===== src/rtl/init_sequencer_if.sv =====
// Table-initialisation bus from init_sequencer to the BTB, BHT and register file.
interface init_sequencer_if #(
   parameter int unsigned BTB_AW = 8,
   parameter int unsigned BTB_DW = 40,
   parameter int unsigned BHT_AW = 8,
   parameter int unsigned REG_AW = 5
);
   logic [BTB_AW-1:0] btb_addr;
   logic [BTB_DW-1:0] btb_init;
   logic              btb_we;
   logic [BHT_AW-1:0] bht_addr;
   logic [1:0]        bht_init;
   logic              bht_we;
   logic [REG_AW-1:0] reg_addr;
   logic [31:0]       reg_init;
   logic              reg_we;

   modport master (
      output btb_addr, btb_init, btb_we,
      output bht_addr, bht_init, bht_we,
      output reg_addr, reg_init, reg_we
   );

   modport slave (
      input btb_addr, btb_init, btb_we,
      input bht_addr, bht_init, bht_we,
      input reg_addr, reg_init, reg_we
   );
endinterface


===== src/rtl/init_sequencer.sv =====
// Power-up/re-init controller: clears BTB, BHT and register file in turn, then
// holds the CPU in reset until a start request releases it.
module init_sequencer #(
   parameter int unsigned BTB_AW   = 8,
   parameter int unsigned BTB_DW   = 40,
   parameter int unsigned BHT_AW   = 8,
   parameter logic [1:0]  BHT_INIT = 2'b01,
   parameter int unsigned REG_AW   = 5,
   parameter int unsigned SP_IDX   = 2,
   parameter logic [31:0] SP_VALUE = 32'h0000_3FFC
) (
   input  logic              clk,
   input  logic              rst,
   input  logic              init_req,
   input  logic              start_req,
   init_sequencer_if.master  bus,
   output logic              busy,
   output logic              init_done,
   output logic              cpu_rst
);

   localparam int unsigned IW0 = (BTB_AW > BHT_AW) ? BTB_AW : BHT_AW;
   localparam int unsigned IW  = (IW0 > REG_AW) ? IW0 : REG_AW;
   localparam logic [IW-1:0] BTB_LAST = IW'((2 ** BTB_AW) - 1);
   localparam logic [IW-1:0] BHT_LAST = IW'((2 ** BHT_AW) - 1);
   localparam logic [IW-1:0] REG_LAST = IW'((2 ** REG_AW) - 1);
   localparam logic [IW-1:0] SP_AT    = IW'(SP_IDX);

   typedef enum logic [2:0] {
      S_IDLE, S_BTB, S_BHT, S_REG, S_DONE, S_RUN
   } state_t;

   state_t        state, state_n;
   logic [IW-1:0] idx, idx_n;
   logic          init_prev, start_prev;
   logic          init_edge, start_edge;

   logic [BTB_AW-1:0] btb_addr_n;
   logic [BTB_DW-1:0] btb_init_n;
   logic              btb_we_n;
   logic [BHT_AW-1:0] bht_addr_n;
   logic [1:0]        bht_init_n;
   logic              bht_we_n;
   logic [REG_AW-1:0] reg_addr_n;
   logic [31:0]       reg_init_n;
   logic              reg_we_n;
   logic              busy_n, init_done_n, cpu_rst_n;

   assign init_edge  = init_req & ~init_prev;
   assign start_edge = start_req & ~start_prev;

   always_comb begin
      state_n = state;
      idx_n   = idx;
      case (state)
         S_IDLE: if (init_edge) begin state_n = S_BTB; idx_n = '0; end
         S_BTB: begin
            if (idx == BTB_LAST) begin state_n = S_BHT; idx_n = '0; end
            else idx_n = idx + IW'(1);
         end
         S_BHT: begin
            if (idx == BHT_LAST) begin state_n = S_REG; idx_n = '0; end
            else idx_n = idx + IW'(1);
         end
         S_REG: begin
            if (idx == REG_LAST) begin state_n = S_DONE; idx_n = '0; end
            else idx_n = idx + IW'(1);
         end
         S_DONE: begin
            if (init_edge) begin state_n = S_BTB; idx_n = '0; end
            else if (start_edge) state_n = S_RUN;
         end
         S_RUN: if (init_edge) begin state_n = S_BTB; idx_n = '0; end
         default: begin state_n = S_IDLE; idx_n = '0; end
      endcase
   end

   // Outputs are decoded from the next state so they land in flops alongside it.
   always_comb begin
      btb_addr_n  = '0;
      btb_init_n  = '0;
      btb_we_n    = 1'b0;
      bht_addr_n  = '0;
      bht_init_n  = '0;
      bht_we_n    = 1'b0;
      reg_addr_n  = '0;
      reg_init_n  = '0;
      reg_we_n    = 1'b0;
      busy_n      = 1'b0;
      init_done_n = 1'b0;
      cpu_rst_n   = 1'b1;
      case (state_n)
         S_BTB: begin
            btb_we_n   = 1'b1;
            btb_addr_n = idx_n[BTB_AW-1:0];
            busy_n     = 1'b1;
         end
         S_BHT: begin
            bht_we_n   = 1'b1;
            bht_addr_n = idx_n[BHT_AW-1:0];
            bht_init_n = BHT_INIT;
            busy_n     = 1'b1;
         end
         S_REG: begin
            reg_we_n   = 1'b1;
            reg_addr_n = idx_n[REG_AW-1:0];
            reg_init_n = (idx_n == SP_AT) ? SP_VALUE : '0;
            busy_n     = 1'b1;
         end
         S_DONE: init_done_n = 1'b1;
         S_RUN: begin
            init_done_n = 1'b1;
            cpu_rst_n   = 1'b0;
         end
         default: ;
      endcase
   end

   always_ff @(posedge clk) begin
      if (rst) begin
         state        <= S_IDLE;
         idx          <= '0;
         init_prev    <= 1'b0;
         start_prev   <= 1'b0;
         bus.btb_addr <= '0;
         bus.btb_init <= '0;
         bus.btb_we   <= 1'b0;
         bus.bht_addr <= '0;
         bus.bht_init <= '0;
         bus.bht_we   <= 1'b0;
         bus.reg_addr <= '0;
         bus.reg_init <= '0;
         bus.reg_we   <= 1'b0;
         busy         <= 1'b0;
         init_done    <= 1'b0;
         cpu_rst      <= 1'b1;
      end else begin
         state        <= state_n;
         idx          <= idx_n;
         init_prev    <= init_req;
         start_prev   <= start_req;
         bus.btb_addr <= btb_addr_n;
         bus.btb_init <= btb_init_n;
         bus.btb_we   <= btb_we_n;
         bus.bht_addr <= bht_addr_n;
         bus.bht_init <= bht_init_n;
         bus.bht_we   <= bht_we_n;
         bus.reg_addr <= reg_addr_n;
         bus.reg_init <= reg_init_n;
         bus.reg_we   <= reg_we_n;
         busy         <= busy_n;
         init_done    <= init_done_n;
         cpu_rst      <= cpu_rst_n;
      end
   end

endmodule


===== src/flat_wrapper.sv =====
// flat-port wrapper written by rule: the top's interface ports become plain ports
module init_sequencer_flat 
#(
   parameter int unsigned BTB_AW   = 8,
   parameter int unsigned BTB_DW   = 40,
   parameter int unsigned BHT_AW   = 8,
   parameter logic [1:0]  BHT_INIT = 2'b01,
   parameter int unsigned REG_AW   = 5,
   parameter int unsigned SP_IDX   = 2,
   parameter logic [31:0] SP_VALUE = 32'h0000_3FFC
)
  (clk, rst, init_req, start_req, busy, init_done, cpu_rst, bus_btb_addr, bus_btb_init, bus_btb_we, bus_bht_addr, bus_bht_init, bus_bht_we, bus_reg_addr, bus_reg_init, bus_reg_we);
  init_sequencer_if #(.BTB_AW(BTB_AW), .BTB_DW(BTB_DW), .BHT_AW(BHT_AW), .REG_AW(REG_AW)) bus_i ();
  input  logic clk;
  input  logic rst;
  input  logic init_req;
  input  logic start_req;
  output logic busy;
  output logic init_done;
  output logic cpu_rst;
  output wire logic [$bits(bus_i.btb_addr)-1:0] bus_btb_addr;
  output wire logic [$bits(bus_i.btb_init)-1:0] bus_btb_init;
  output wire logic [$bits(bus_i.btb_we)-1:0] bus_btb_we;
  output wire logic [$bits(bus_i.bht_addr)-1:0] bus_bht_addr;
  output wire logic [$bits(bus_i.bht_init)-1:0] bus_bht_init;
  output wire logic [$bits(bus_i.bht_we)-1:0] bus_bht_we;
  output wire logic [$bits(bus_i.reg_addr)-1:0] bus_reg_addr;
  output wire logic [$bits(bus_i.reg_init)-1:0] bus_reg_init;
  output wire logic [$bits(bus_i.reg_we)-1:0] bus_reg_we;
  assign bus_btb_addr = bus_i.btb_addr;
  assign bus_btb_init = bus_i.btb_init;
  assign bus_btb_we = bus_i.btb_we;
  assign bus_bht_addr = bus_i.bht_addr;
  assign bus_bht_init = bus_i.bht_init;
  assign bus_bht_we = bus_i.bht_we;
  assign bus_reg_addr = bus_i.reg_addr;
  assign bus_reg_init = bus_i.reg_init;
  assign bus_reg_we = bus_i.reg_we;
  init_sequencer #(.BTB_AW(BTB_AW), .BTB_DW(BTB_DW), .BHT_AW(BHT_AW), .BHT_INIT(BHT_INIT), .REG_AW(REG_AW), .SP_IDX(SP_IDX), .SP_VALUE(SP_VALUE)) u_core (.clk(clk), .rst(rst), .init_req(init_req), .start_req(start_req), .bus(bus_i), .busy(busy), .init_done(init_done), .cpu_rst(cpu_rst));
endmodule

===== config.mk =====
export PLATFORM = ihp-sg13g2
export DESIGN_NAME = init_sequencer_flat
export DESIGN_NICKNAME = d
export VERILOG_FILES = /design/src/rtl/init_sequencer_if.sv /design/src/rtl/init_sequencer.sv /design/src/flat_wrapper.sv
export SDC_FILE = /design/constraint.sdc
export NUM_CORES = 1
export LEC_CHECK = 0
export BUFFER_PORTS_ARGS = -buffer_cell sg13g2_buf_2
export CORE_UTILIZATION = 52
export DETAILED_ROUTE_END_ITERATION = 7
export HOLD_SLACK_MARGIN = 0.15
export PLACE_DENSITY = 0.91
export SLEW_MARGIN = 20
export SYNTH_ARGS = -nofsm -noshare
export SYNTH_HDL_FRONTEND = slang
export SYNTH_SLANG_ARGS = --single-unit
export TNS_END_PERCENT = 10

===== constraint.sdc =====
create_clock -name clk -period 2.3 [get_ports clk]
set_input_delay 0.46 -clock clk [delete_from_list [all_inputs] [get_ports clk]]
set_output_delay 0.46 -clock clk [all_outputs]
set_load 0.1 [all_outputs]

===== ihp-sg13g2_excerpts/config.mk =====
# From ihp-sg13g2/config.mk (excerpt)
# The design's config.mk overrides what is set with ?=.
export DONT_USE_CELLS += \
sg13g2_lgcp_1 \
sg13g2_sighold \
sg13g2_slgcp_1 \
sg13g2_dfrbp_2
export MIN_ROUTING_LAYER    ?= Metal2
export MAX_ROUTING_LAYER    ?= Metal5

===== ihp-sg13g2_excerpts/tech.lef =====
# From ihp-sg13g2/lef/sg13g2_tech.lef (excerpt)
LAYER Metal1
  TYPE ROUTING ;
  DIRECTION HORIZONTAL ;
  PITCH 0.42 ;
  WIDTH 0.16 ;
END Metal1
LAYER Metal2
  TYPE ROUTING ;
  DIRECTION VERTICAL ;
  PITCH 0.48 ;
  WIDTH 0.20 ;
END Metal2
LAYER Metal3
  TYPE ROUTING ;
  DIRECTION HORIZONTAL ;
  PITCH 0.42 ;
  WIDTH 0.20 ;
END Metal3
LAYER Metal4
  TYPE ROUTING ;
  DIRECTION VERTICAL ;
  PITCH 0.48 ;
  WIDTH 0.20 ;
END Metal4
LAYER Metal5
  TYPE ROUTING ;
  DIRECTION HORIZONTAL ;
  PITCH 0.42 ;
  WIDTH 0.20 ;
END Metal5
# From ihp-sg13g2/lef/sg13g2_stdcell.lef (excerpt)
SITE CoreSite
  CLASS CORE ;
  SIZE 0.48 BY 3.78 ;
END CoreSite

===== ihp-sg13g2_excerpts/setRC.tcl =====
# From ihp-sg13g2/setRC.tcl (excerpt)
# kohm/um and pF/um, for estimates until the routed wires are extracted.
set_layer_rc -layer Metal2 -resistance 2.53519E-03 -capacitance 1.69121E-04
set_layer_rc -layer Metal3 -resistance 1.54329E-03 -capacitance 1.82832E-04
set_layer_rc -layer Metal4 -resistance 6.31424E-04 -capacitance 1.66454E-04
set_layer_rc -layer Metal5 -resistance 6.84051E-04 -capacitance 8.57431E-05
set_wire_rc -signal -resistance 2.07259E-03 -capacitance 1.73072E-04
set_wire_rc -clock -resistance 2.48603E-03 -capacitance 1.44812E-04

===== ihp-sg13g2_excerpts/cells.lib =====
/* An excerpt, not the whole library; the values are those that the flow read. Cells: for some kinds
   of gate, the type with the most total area after synthesis (run 1). Some cells of the worst setup
   path after synthesis (run 1) are included. Delay tables are given for some arcs of that path.
   Everything else is left out. */
/* ihp-sg13g2/lib/sg13g2_stdcell_typ_1p20V_25C.lib */
library (sg13g2_stdcell_typ_1p20V_25C) {
  delay_model : table_lookup;
  capacitive_load_unit (1,pf);
  leakage_power_unit : "1pW";
  time_unit : "1ns";
  voltage_unit : "1V";
  nom_temperature : 25;
  nom_voltage : 1.2;
  operating_conditions (sg13g2_stdcell_typ_1p20V_25C) {
    process : 1;
    temperature : 25;
    voltage : 1.2;
  }
  lu_table_template (TIMING_DELAY_7x7ds1) {
    variable_1 : input_net_transition;
    variable_2 : total_output_net_capacitance;
  }
  cell (sg13g2_a21oi_1) {
    area : 9.072;
    cell_leakage_power : 114.477;
    pin (Y) {
      direction : "output";
      function : "!((A1*A2)+B1)";
      max_capacitance : 0.3;
    }
    pin (A1) {
      direction : "input";
      capacitance : 0.00301392;
    }
    pin (A2) {
      direction : "input";
      capacitance : 0.00304949;
    }
    pin (B1) {
      direction : "input";
      capacitance : 0.00287829;
    }
  }
  cell (sg13g2_and2_1) {
    area : 9.072;
    cell_leakage_power : 137.61;
    pin (X) {
      direction : "output";
      function : "(A*B)";
      max_capacitance : 0.3;
    }
    pin (A) {
      direction : "input";
      capacitance : 0.00254256;
    }
    pin (B) {
      direction : "input";
      capacitance : 0.00253612;
    }
  }
  cell (sg13g2_buf_1) {
    area : 7.2576;
    cell_leakage_power : 110.317;
    pin (X) {
      direction : "output";
      function : "A";
      max_capacitance : 0.3;
      timing () {
        related_pin : "A";
        timing_sense : positive_unate;
        timing_type : combinational;
        cell_rise (TIMING_DELAY_7x7ds1) {
          index_1 ("0.0186, 0.0966, 0.174, 0.3294, 0.6408, 1.263, 2.5074");
          index_2 ("0.001, 0.0234, 0.039, 0.0648, 0.108, 0.18, 0.3");
          values ( \
            "0.0497009, 0.115315, 0.158891, 0.230819, 0.350969, 0.551218, 0.884669", \
            "0.0829743, 0.149228, 0.192875, 0.26469, 0.385024, 0.585176, 0.91895", \
            "0.103788, 0.170779, 0.214343, 0.286279, 0.406452, 0.606907, 0.940268", \
            "0.132908, 0.202704, 0.246186, 0.317797, 0.437829, 0.63809, 0.971759", \
            "0.172056, 0.249008, 0.292117, 0.363637, 0.483223, 0.683356, 1.01661", \
            "0.224761, 0.315172, 0.358203, 0.429152, 0.5489, 0.747993, 1.08054", \
            "0.295565, 0.406667, 0.45348, 0.525325, 0.64542, 0.845755, 1.1786" \
          );
        }
      }
    }
    pin (A) {
      direction : "input";
      capacitance : 0.00226339;
    }
  }
  cell (sg13g2_dfrbpq_1) {
    area : 48.9888;
    cell_leakage_power : 510.516;
    pin (Q) {
      direction : "output";
      function : "IQ";
      max_capacitance : 0.3;
      timing () {
        related_pin : "CLK";
        timing_sense : non_unate;
        timing_type : rising_edge;
        cell_rise (TIMING_DELAY_7x7ds1) {
          index_1 ("0.0186, 0.0966, 0.174, 0.3294, 0.6408, 1.263, 2.5074");
          index_2 ("0.001, 0.0234, 0.039, 0.0648, 0.108, 0.18, 0.3");
          values ( \
            "0.156312, 0.221556, 0.264872, 0.336742, 0.456284, 0.655461, 0.98727", \
            "0.193883, 0.259702, 0.303134, 0.374646, 0.494267, 0.693571, 1.02603", \
            "0.219552, 0.28525, 0.328671, 0.400172, 0.519756, 0.718981, 1.05283", \
            "0.258003, 0.323679, 0.367198, 0.438686, 0.558207, 0.75734, 1.0894", \
            "0.313349, 0.378983, 0.422406, 0.494019, 0.613563, 0.812697, 1.14462", \
            "0.389671, 0.455303, 0.498808, 0.570266, 0.689911, 0.889149, 1.22102", \
            "0.492522, 0.55849, 0.601935, 0.673454, 0.793027, 0.992345, 1.32417" \
          );
        }
      }
    }
    pin (CLK) {
      direction : "input";
      capacitance : 0.00276968;
    }
    pin (D) {
      direction : "input";
      capacitance : 0.00141962;
    }
    pin (RESET_B) {
      direction : "input";
      capacitance : 0.00508666;
    }
    ff (IQ,IQN) {
      clear : "RESET_B'";
      clocked_on : "CLK";
      next_state : "D";
    }
  }
  cell (sg13g2_nor2b_1) {
    area : 9.072;
    cell_leakage_power : 130.258;
    pin (Y) {
      direction : "output";
      function : "!(A+!B_N)";
      max_capacitance : 0.3;
    }
    pin (A) {
      direction : "input";
      capacitance : 0.00292348;
    }
    pin (B_N) {
      direction : "input";
      capacitance : 0.00226593;
    }
  }
}

Use of the excerpt's cells after synthesis (run 1) --
Cells by type:
- dfrbpq_1 | number 40, area of all instances 1959.6 µm²
- buf_1 | number 76, area of all instances 551.6 µm²
- and2_1 | number 15, area of all instances 136.1 µm²
- nor2b_1 | number 11, area of all instances 99.8 µm²
- a21oi_1 | number 10, area of all instances 90.7 µm²
- types not in the excerpt (24) | number 89, area of all instances 885.3 µm²
- total | number 241, area of all instances 3723.0 µm²

Cell delays on the worst setup path before layout (run 1) --
OpenSTA, ideal clock, no wires.
Launch: kind reg2out, clock arrival at the launching flip-flop 0.0000 ns
Arc by arc:
- dfrbpq_1 | arc CLK -> Q, edge in and out rise -> rise, slew at the input 0.0000 ns, load 0.1252 pF, cell delay 0.4949 ns
- buf_1 | arc A -> X, edge in and out rise -> rise, slew at the input 0.5115 ns, load 0.1000 pF, cell delay 0.4422 ns
At the end point: arrival 0.9371 ns, data required time 1.8400 ns, slack 0.9029 ns

==> impl_results.md, run 1 <==
* Vias at 1,570
* Hold Fails Final Rpt at 0
* Max clock buf depth at 2
* CP peak stage delay at 0.32 ns
* Actual slew at the worst max-slew pin at 0.322 ns
* RSZ-0062 raised after global routing: no
* Share of the core filled with cells at 63.3%
* Sequential share of the synthesized area at 52.6%
* DR vias/cell at 4.89
* F_max at 648 MHz
* Max-cap violations at 0
* Pwr dens at 337 nW/µm²
* Final min period at 1.54 ns
* DRT Pass-1 Iters at 4
* Max layer used: Metal4
* Largest net degree at the start of global routing at 9
* Initial core utilization at 53.3%
* Inserted Clock Buffers at 9
* DP HPWL at 5830 µm
* Metal3 WL at 3200 µm
* Row Count at 22
* First-pass GRT wire length at 10,700 µm
* CTS root buffer: buf_4
* Static leakage at 178 nW
* CTS tree: built
* Yosys Warn Count at 1
* Avg Inst Size Synth at 15.4 µm²
* I/O pin count at 105
* Die Area at 14,300 µm²
* Diodes inserted at 0
* Worst-Skew Late Latency at 0.22 ns
* Synthesized instance count at 241
* GRT Util Overall at under 10%
* Worst Clk Skew at 0.00630 ns
* # nets final at around 330
* CTS clk-pin slew, worst paths at 0.04 ns
* Area of the mapped netlist at 3720 µm²
* Starting DRT DRC Count at 135
* Post-CTS setup buffer count at 0
* Setup TNS Final at 0 ns
* Fin worst setup slack at approximately 0.76 ns
* Peak supply drop at a little under 0.003 V
* CP required at approximately 2.4 ns
* Number of setup violations in the final report at 0
* Critical-path top delay cell: o21ai_1
* Critical path arrival at roughly 1.6 ns
* Crit start category: flop
* Final period utilization at 67.1%
* Status: finished, final reports clean
* Max H-tree Level at 3
* Core footprint at around 7000 µm²
* # DRC at 0
* Grt total ovfl at 0
* Tightest hold margin at 0.407 ns
* Distinct cell type count after synthesis at 29
* Buffers on Ports at 43
* Max-fanout violation count at 0
* Fraction of layout cells with a size suffix above 1 at 16.5%
* Post-route ant nets at 0
* FF+latch count, synth at 40
* Worst relative slew slack at 87.2%
* CP endpoint kind: flop
* Placed cell areas at between 4000 and 5000 µm²
* Crit-path cells: and4_1 > nand3_1 > o21ai_1 > a22oi_1 > nor2b_1
* Die Span Y at 120 µm
* Final Instance Area at 4420 µm²
* Antenna violations before repair at 0
* Crit-path max FO at 8
* Drt total wl at 7070 µm
* Min-Delay Path Class: primary input to flop
* Crit Path Class: flop to flop
* Vias in the first global route at about 1,600
* GPL Wtd Cong at 0.584
* Resized cells post-CTS at 0
* Metal4 wire length at about 270 µm
* Tap cells at 0
* DP Worst Slack at 0.801 ns
* Area grow syn2layout at 18.8%
* Wire length on Metal2 at around 3600 µm
* Sink Count at 40
* Cts hold-fix bufs at 0
* Wire per inst at 22.0 µm
* Die X at 120 µm
* Max Slew Vio Count at 0
## power by group
group | switching [mW] | total (mW) | internal, mW
clock | 0.140 | 0.284 | 0.143
combinational | 0.242 | 0.257 | 0.0154
sequential | 0.00435 | 0.951 | 0.946
## cell families (layout without fill, tap and decap cells)
logic type	after synthesis	in the layout	synth area share, %
and+or+nand+nor	87	87	22.1
buffers and inverters	82	63	16.4
DFF	40	40	52.6
AOI/OAI and AO/OA	29	29	8.09
other	2	101	0.390
xor gates and xnor gates	1	1	0.390
## cells in the final DEF, fill, tap and decap left out, types with 3 or more instances in the layout
master / Yosys / layout
a21o_1: 3 / 3
a21oi_1: 10 / 10
a221oi_1: 4 / 4
a22oi_1: 3 / 3
and2_1: 15 / 15
and4_1: 3 / 3
buf_1: 76 / 7
buf_2: 0 / 43
buf_4: 1 / 9
dfrbpq_1: 40 / 40
inv_1: 4 / 4
nand2_1: 9 / 9
nand2b_1: 3 / 3
nand3_1: 5 / 5
nand3b_1: 4 / 4
nand4_1: 6 / 6
nor2_1: 12 / 12
nor2b_1: 11 / 11
nor3_1: 8 / 8
o21ai_1: 9 / 9
or2_1: 4 / 4
tiehi: 1 / 40
tielo: 1 / 61
## final timing paths
| path | from | endpoint | slack [ns] | cells past startpoint |
|---|---|---|---|---|
| worst min register to register | u_core.idx[2]$_SDFF_PP0_ | u_core.bus.bht_addr[2]$_SDFF_PP0_ | 0.41 | 2 |
| worst min-delay path | init_req | u_core.init_prev$_SDFF_PP0_ | 0.41 | 2 |
| worst max register to register | u_core.idx[0]$_SDFF_PP0_ | u_core.bus.bht_addr[4]$_SDFF_PP0_ | 0.76 | 5 |
| worst max-delay path | u_core.idx[0]$_SDFF_PP0_ | u_core.bus.bht_addr[4]$_SDFF_PP0_ | 0.76 | 5 |
## layout make-up
type	count	area (µm²)
timing repair buffer	50	441
tie	101	733
inverter	4	21.8
sequential	40	1960
multi-input combinational	117	1140
clock buffer	9	131
fill	372	2560
## Yosys cell counts (all sizes together)
library cell | instances | share of area [%]
a21o | 3 | 1.0
a22oi | 3 | 0.87
nor4 | 2 | 0.58
buf | 78 | 16
and3 | 1 | 0.34
tielo | 1 | 0.19
or3 | 1 | 0.34
nor3 | 9 | 2.4
a21oi | 10 | 2.4
inv | 4 | 0.58
nand2 | 9 | 1.8
nor2 | 12 | 2.3
a221oi | 4 | 1.6
nand4 | 6 | 1.8
nand3b | 4 | 1.4
and4 | 3 | 1.2
nor2b | 11 | 2.7
or4 | 2 | 0.78
nand3 | 5 | 1.2
tiehi | 1 | 0.19
and2 | 15 | 3.7
xor2 | 1 | 0.39
dfrbpq | 40 | 53
o21ai | 9 | 2.2
or2 | 4 | 0.97
nand2b | 3 | 0.73
## per-layer routing
| layer | vias up | global-route usage [%] |
|---|---|---|
| Metal5 | - | 0 |
| Metal4 | 0 | 0.0336 |
| Metal1 | 828 | - |
| Metal2 | 684 | 18.1 |
| Metal3 | 58 | 10.4 |
## through the flow
| stage | total power [mW] | std cells |
|---|---|---|
| floorplan | 1.22 | 340 |
| global placement | 1.21 | 312 |
| detailed placement | 1.21 | 312 |
| CTS | 1.50 | 321 |
| global route | 1.54 | 321 |
| finish | 1.49 | 321 |
## worst max-delay path, delay by kind of cell, from the launching register on
| family | cells | cell delay (ns) |
|---|---|---|
| flops | 1 | 0.25 |
| compound gates | 2 | 0.54 |
| simple gates | 3 | 0.63 |
## registers in the layout, summed over array words and instances, names as in the netlist
signal	cells
u_core.bus.reg_init	1
u_core.idx	8
u_core.init_done	1
u_core.busy	1
u_core.bus.reg_we	1
u_core.state	2
u_core.bus.bht_addr	8
u_core.bus.bht_init	1
u_core.bus.reg_addr	5
u_core.start_prev	1
u_core.bus.btb_we	1
u_core.bus.btb_addr	8
u_core.cpu_rst	1
u_core.init_prev	1
Power figures use the tool's default switching activity.
==> run 2, diff against run 1 <==
--- a/config.mk
+++ b/config.mk
@@ -6,10 +6,11 @@
 export NUM_CORES = 1
 export LEC_CHECK = 0
 export BUFFER_PORTS_ARGS = -buffer_cell sg13g2_buf_2
-export CORE_UTILIZATION = 52
+export CORE_ASPECT_RATIO = 0.5
+export CORE_UTILIZATION = 48
 export DETAILED_ROUTE_END_ITERATION = 7
 export HOLD_SLACK_MARGIN = 0.15
-export PLACE_DENSITY = 0.91
+export PLACE_DENSITY = 0.85
 export SLEW_MARGIN = 20
 export SYNTH_ARGS = -nofsm -noshare
 export SYNTH_HDL_FRONTEND = slang
==> constraint.sdc (replaced) <==
create_clock -name clk -period 1.6 [get_ports clk]
set_input_delay 0.32 -clock clk [delete_from_list [all_inputs] [get_ports clk]]
set_output_delay 0.32 -clock clk [all_outputs]
set_load 0.1 [all_outputs]
==> impl_results.md, run 2 (synthesized netlist as in run 1, its figures left out) <==
* Status: finished, final reports clean
* Actual slew at the worst max-slew pin at 0.333 ns (+0.0112 ns)
* F_max at 684 MHz (+5.5%)
* Largest net degree at the start of global routing at 9 (unchanged)
* Critical path arrival at 1.57 ns (-0.07 ns)
* Peak supply drop at 0.00497 V (+70%)
* Number of setup violations in the final report at 0 (unchanged)
* Cts hold-fix bufs at 0 (unchanged)
* Hold worst-path end: u_core.init_prev$_SDFF_PP0_
* Resized cells post-CTS at 0 (unchanged)
* CTS clk-pin slew, worst paths at 0.04 ns (about the same)
* Diodes inserted at 0 (unchanged)
* CTS tree: built
* Metal3 WL at 3780 µm (+18%)
* Final min period at 1.46 ns (-0.0811 ns)
* Crit start category: flop
* Core footprint at 7490 µm² (+7.2%)
* Static leakage at 214 nW (+20%)
* Pwr dens at 483 nW/µm² (+43%)
* Max H-tree Level at 3 (unchanged)
* CP required at 1.71 ns (-0.69 ns)
* Crit-path cells: and4_1 > nand3_1 > o21ai_1 > a22oi_1 > and2_1
* Fin worst setup slack at 0.137 ns (-0.619 ns)
* Die Span Y at 97.3 µm (-19%)
* Max clock buf depth at 2 (unchanged)
* Worst reg2reg path endpoint: u_core.bus.bht_addr[6]$_SDFF_PP0_
* Antenna violations before repair at 0 (unchanged)
* Worst reg2reg setup slack at 0.14 ns (-0.62 ns)
* Worst-Skew Late Latency at 0.22 ns (about the same)
* # nets final at 328 (+0.31%)
* Top Registers: u_core.bus.bht_addr x8, u_core.bus.btb_addr x8, u_core.idx x8
* Starting DRT DRC Count at 169 (+25%)
* DP HPWL at 6030 µm (+3.4%)
* Vias in the first global route at 1,639 (+1.5%)
* Most frequent cells in the layout: 61 x tielo, 43 x buf_2, 40 x dfrbpq_1, 40 x tiehi, 15 x and2_1
* FF-to-FF path depth at 5 (unchanged)
* DP Worst Slack at 0.192 ns (-0.609 ns)
* Reg area at 1960 µm² (unchanged)
* Final period utilization at 91.4% (+24 points)
* Buffers on Ports at 43 (unchanged)
* Min-Delay Path Class: primary input to flop
* Most common cell after layout, fill and taps aside: tielo
* CTS root buffer: buf_4
* Setup TNS Final at 0 ns (unchanged)
* Metal4 wire length at 268 µm (+0.37%)
* Vias at 1,576 (+0.38%)
* Hold Fails Final Rpt at 0 (unchanged)
* CP endpoint kind: flop
* Inserted Clock Buffers at 9 (unchanged)
* Die X at 160 µm (+33%)
* Family with the most delay on the worst path: simple AND/OR/NAND/NOR gates
* CP peak stage delay at 0.30 ns (-0.02 ns)
* # DRC at 0 (unchanged)
* Area grow syn2layout at 19.0%
* Worst Clk Skew at 0.00297 ns (-0.00332 ns)
* Critical-path top delay cell: and4_1
* Hold Path Origin: init_req
* DR vias/cell at 4.89 (about the same)
* Area of the multi-input gates at 1140 µm² (unchanged)
* Crit path buffers/inverters at 0 (unchanged)
* Grt total ovfl at 0 (unchanged)
* DRT Pass-1 Iters at 4 (unchanged)
* First-pass GRT wire length at 11,000 µm (+1.9%)
* FF-to-FF Start: u_core.idx[0]$_SDFF_PP0_
* Share of the core filled with cells at 59.2% (-4.2 points)
* I/O pin count at 105 (unchanged)
* Row Count at 16 (-27%)
* RSZ-0062 raised after global routing: no
* Max-fanout violation count at 0 (unchanged)
* Crit-path max FO at 8 (unchanged)
* Post-CTS setup buffer count at 0 (unchanged)
* Worst relative slew slack at 86.7% (-0.45 points)
* Max Slew Vio Count at 0 (unchanged)
* Total power at 2.14 mW (+43%)
* Drt total wl at 7190 µm (+1.7%)
* Post-route ant nets at 0 (unchanged)
* Initial core utilization at 49.7% (-3.6 points)
* Wire per inst at 22.3 µm (+1.4%)
* Die Area at 15,500 µm² (+8.5%)
* # fillers at 382 (+2.7%)
* Wire length on Metal2 at 3140 µm (-13%)
* GRT Util Overall at 6.40% (-0.49 points)
* Tap cells at 0 (unchanged)
* Fraction of layout cells with a size suffix above 1 at 16.5% (-0.051 points)
* GPL Wtd Cong at 0.600 (+2.7%)
* Hold path depth at 2 (unchanged)
* Sink Count at 40 (unchanged)
* Max-cap violations at 0 (unchanged)
* Crit Path Class: flop to flop
run 2: cell count changes in the layout (fill, tap and decap cells not counted):
cell,previous run,this run
buf_1,7,8
run 2: worst max path at each step:
stage / from / endpoint / cells after the start
after CTS: u_core.idx[0]$_SDFF_PP0_ / u_core.bus.bht_addr[5]$_SDFF_PP0_ / 5
after detailed placement: u_core.idx[0]$_SDFF_PP0_ / u_core.bus.bht_addr[5]$_SDFF_PP0_ / 5
after global placement: u_core.idx[0]$_SDFF_PP0_ / u_core.bus.bht_addr[4]$_SDFF_PP0_ / 5
final: u_core.idx[0]$_SDFF_PP0_ / u_core.bus.bht_addr[6]$_SDFF_PP0_ / 5
after floorplan: u_core.init_done$_SDFF_PP0_ / u_core.bus.reg_init[12]$_SDFF_PP0_ / 5
after global routing: u_core.idx[0]$_SDFF_PP0_ / u_core.bus.bht_addr[5]$_SDFF_PP0_ / 5
run 2: cell type report:
class / count / area share, %
Sequential cell: 40 / 44.2
Multi-Input combinational cell: 117 / 25.7
Timing Repair Buffer: 51 / 10.1
Tie cell: 101 / 16.5
Inverter: 4 / 0.491
Clock buffer: 9 / 2.95
run 2: per-stage QoR:
stage,instances,hold WS (ns),cell area (µm²)
CTS,322,0.256,4430
floorplan,340,0.347,4440
global route,322,0.248,4430
finish,322,0.263,4430
detailed placement,313,0.395,4300
global placement,313,0.401,4300
run 2: power breakdown:
part / internal (mW) / switching (mW)
clock: 0.206 / 0.197
sequential: 1.36 / 0.00603
combinational: 0.0221 / 0.349
run 2: metal layers:
| metal | up-vias | GRT usage (%) | share of wire (%) |
|---|---|---|---|
| Metal1 | 842 | - | - |
| Metal2 | 670 | 14.8 | 44 |
| Metal3 | 64 | 11.2 | 53 |
| Metal4 | 0 | 0.122 | 3.7 |
| Metal5 | - | 0 | 0 |
==> run 3, diff against run 2 <==
==> constraint.sdc (replaced) <==
create_clock -name clk -period 1.37 [get_ports clk]
set_input_delay 0.274 -clock clk [delete_from_list [all_inputs] [get_ports clk]]
set_output_delay 0.274 -clock clk [all_outputs]
set_load 0.1 [all_outputs]
==> impl_results.md, run 3 (synthesized netlist as in run 1, its figures left out) <==
* Crit Path Class: flop to flop
* Max H-tree Level at 3 (unchanged)
* Initial core utilization at 49.7% (unchanged)
* CP peak stage delay at 0.23 ns (-0.07 ns)
* GPL Wtd Cong at 0.600 (about the same)
* # nets final at 342 (+4.3%)
* NetSw at 656 µW (+19%)
* Tap cells at 0 (unchanged)
* Fraction of layout cells with a size suffix above 1 at 19.3% (+2.9 points)
* GRT Util Overall at 6.61% (+0.21 points)
* FF-to-FF path depth at 8 (+3)
* Post-route ant nets at 0 (unchanged)
* Max clock buf depth at 2 (unchanged)
* Diodes inserted at 0 (unchanged)
* Most frequent cells in the layout: 61 x tielo, 45 x buf_2, 40 x tiehi, 36 x dfrbpq_1, 19 x buf_1
* Buffers on Ports at 43 (unchanged)
* Crit-path cells: and4_2 > buf_1 > nand3_1 > buf_1 > buf_1 > or3_1 > a21oi_1 > nand2b_1
* Worst-Skew Late Latency at 0.22 ns (about the same)
* Sink Count at 40 (unchanged)
* Max-fanout violation count at 0 (unchanged)
* CP most frequent cell: buf_1
* Worst Clk Skew at 0.00506 ns (+0.00209 ns)
* Actual slew at the worst max-slew pin at 0.347 ns (+0.0138 ns)
* Max Slew Vio Count at 0 (unchanged)
* CTS root buffer: buf_4
* DRT Pass-1 Iters at 4 (unchanged)
* Cells after DPL at 319 (+1.9%)
* # DRC at 0 (unchanged)
* FF-to-FF Start: u_core.idx[0]$_SDFF_PP0_
* Area grow syn2layout at 22.9%
* Top Registers: u_core.bus.bht_addr x8, u_core.bus.btb_addr x8, u_core.idx x8
* Vias in the first global route at 1,716 (+4.7%)
* Internal power at 1.86 mW (+17%)
* Final period utilization at 96.6% (+5.1 points)
* Status: finished, final reports clean
* Max-cap violations at 0 (unchanged)
* Die Span Y at 97.3 µm (unchanged)
* CP endpoint kind: flop
* Largest net degree at the start of global routing at 9 (unchanged)
* Min-Delay Path Class: primary input to flop
* Grt total ovfl at 0 (unchanged)
* Tightest hold margin at 0.210 ns (-0.0532 ns)
* Number of setup violations in the final report at 0 (unchanged)
* Core footprint at 7490 µm² (unchanged)
* Static leakage at 211 nW (-1.5%)
* Comb pwr share at 17.5% (+0.2 points)
* Setup TNS Final at 0 ns (unchanged)
* Crit-path max FO at 8 (unchanged)
* Antenna violations before repair at 0 (unchanged)
* Crit. path cell count at 8 (+3)
* CTS tree: built
* DR vias/cell at 4.91 (+0.39%)
* Peak supply drop at 0.00804 V (+62%)
* Crit path buffers/inverters at 3 (+3)
* Row Count at 16 (unchanged)
* Worst relative slew slack at 86.2% (-0.55 points)
* DP HPWL at 6100 µm (+1.1%)
* Worst reg2reg setup slack at 0.05 ns (-0.09 ns)
* Crit start category: flop
* Sequential Power Share at 63.5% (-0.4 points)
* Final Non-Filler Cells at 336 (+4.3%)
* Wire per inst at 22.3 µm (-0.38%)
* Starting DRT DRC Count at 152 (-10%)
* Hold Path Origin: start_req
* CTS clk-pin slew, worst paths at 0.04 ns (about the same)
* Family with the most delay on the worst path: simple AND/OR/NAND/NOR gates
* Switching Share at 26.1% (+0.29 points)
* Critical path arrival at 1.43 ns (-0.14 ns)
* Vias at 1,651 (+4.8%)
* Die Area at 15,500 µm² (unchanged)
* I/O pin count at 105 (unchanged)
* Die X at 160 µm (unchanged)
* F_max at 756 MHz (+11%)
* Total power at 2.52 mW (+18%)
* Worst reg2reg path endpoint: u_core.cpu_rst$_SDFF_PP1_
* Hold Fails Final Rpt at 0 (unchanged)
* CP required at 1.48 ns (-0.23 ns)
* Pwr dens at 550 nW/µm² (+14%)
* Share of the core filled with cells at 61.1% (+1.9 points)
* First-pass GRT wire length at 11,400 µm (+4.4%)
* Power share of the clock group at 19.0% (+0.2 points)
* Hold path depth at 2 (unchanged)
* Inserted Clock Buffers at 9 (unchanged)
* # fillers at 354 (-7.3%)
* Drt total wl at 7480 µm (+3.9%)
* Critical-path top delay cell: and4_2
* Most common cell after layout, fill and taps aside: tielo
* Hold worst-path end: u_core.start_prev$_SDFF_PP0_
* Final min period at 1.32 ns (-0.140 ns)
==> run 3: cell count changes in the layout (fill, tap and decap cells not counted), moves of 2 or more <==
cell,previous run,this run
buf_1,8,19
buf_2,43,45
dfrbpq_1,40,36
dfrbpq_2,0,4
nor2_1,12,10
nor2_2,0,2
==> run 3: worst max-delay path by stage <==
stage,from,end,slack (ns)
2_1_floorplan,u_core.init_done$_SDFF_PP0_,u_core.bus.reg_init[12]$_SDFF_PP0_,0.02
3_3_place_gp,u_core.idx[0]$_SDFF_PP0_,u_core.bus.bht_addr[4]$_SDFF_PP0_,0.03
3_5_place_dp,u_core.idx[0]$_SDFF_PP0_,u_core.bus.bht_addr[7]$_SDFF_PP0_,-0.02
4_1_cts,u_core.state[0]$_SDFF_PP0_,u_core.bus.reg_init[12]$_SDFF_PP0_,0.02
5_1_grt,u_core.idx[0]$_SDFF_PP0_,u_core.cpu_rst$_SDFF_PP1_,-0.05
6_report,u_core.idx[0]$_SDFF_PP0_,u_core.cpu_rst$_SDFF_PP1_,0.05
==> run 3: routing by layer <==
metal   part of all wire (%)  wire length, µm  GRT usage (%)  vias up
Metal2                    42             3180           14.8      714
Metal4                   5.4              406         0.0305        5
Metal1                     -                -              -      861
Metal3                    52             3860           12.0       71
Metal5                  0.37               28              0        -
==> run 3: layout make-up <==
| class | instances | area, µm² | area share (%) |
|---|---|---|---|
| Clock buffer | 9 | 131 | 2.86 |
| Timing Repair Buffer | 65 | 561 | 12.3 |
| Multi-Input combinational cell | 117 | 1160 | 25.4 |
| Sequential cell | 40 | 1970 | 43.0 |
| Tie cell | 101 | 733 | 16.0 |
| Inverter | 4 | 21.8 | 0.476 |
==> run 3: through the flow <==
stage / worst slack [ns] / cell area (µm²)
after floorplan: 0.0226 / 4440
after global placement: 0.0333 / 4350
after detailed placement: -0.0229 / 4350
after CTS: 0.0151 / 4500
after global routing: -0.0458 / 4570
final: 0.0472 / 4570
==> run 3: what timing repair did <==
action                                 4_1_cts  5_1_grt
setup endpoints to repair                    5       18
endpoints found under the hold margin        0        0
hold buffers                                 0        0
gates resized for setup                      1        8
pin swaps                                    4        3
setup buffers                                2        6
==> run 3: power by group through the flow <==
| stage | Sequential [mW] | Combinational, mW | Clock [mW] |
|---|---|---|---|
| 2_1_floorplan | 1.63 | 0.409 | 0 |
| 3_3_place_gp | 1.61 | 0.419 | 0 |
| 3_5_place_dp | 1.61 | 0.422 | 0 |
| 4_1_cts | 1.60 | 0.423 | 0.491 |
| 5_1_grt | 1.60 | 0.457 | 0.534 |
| 6_report | 1.60 | 0.440 | 0.479 |
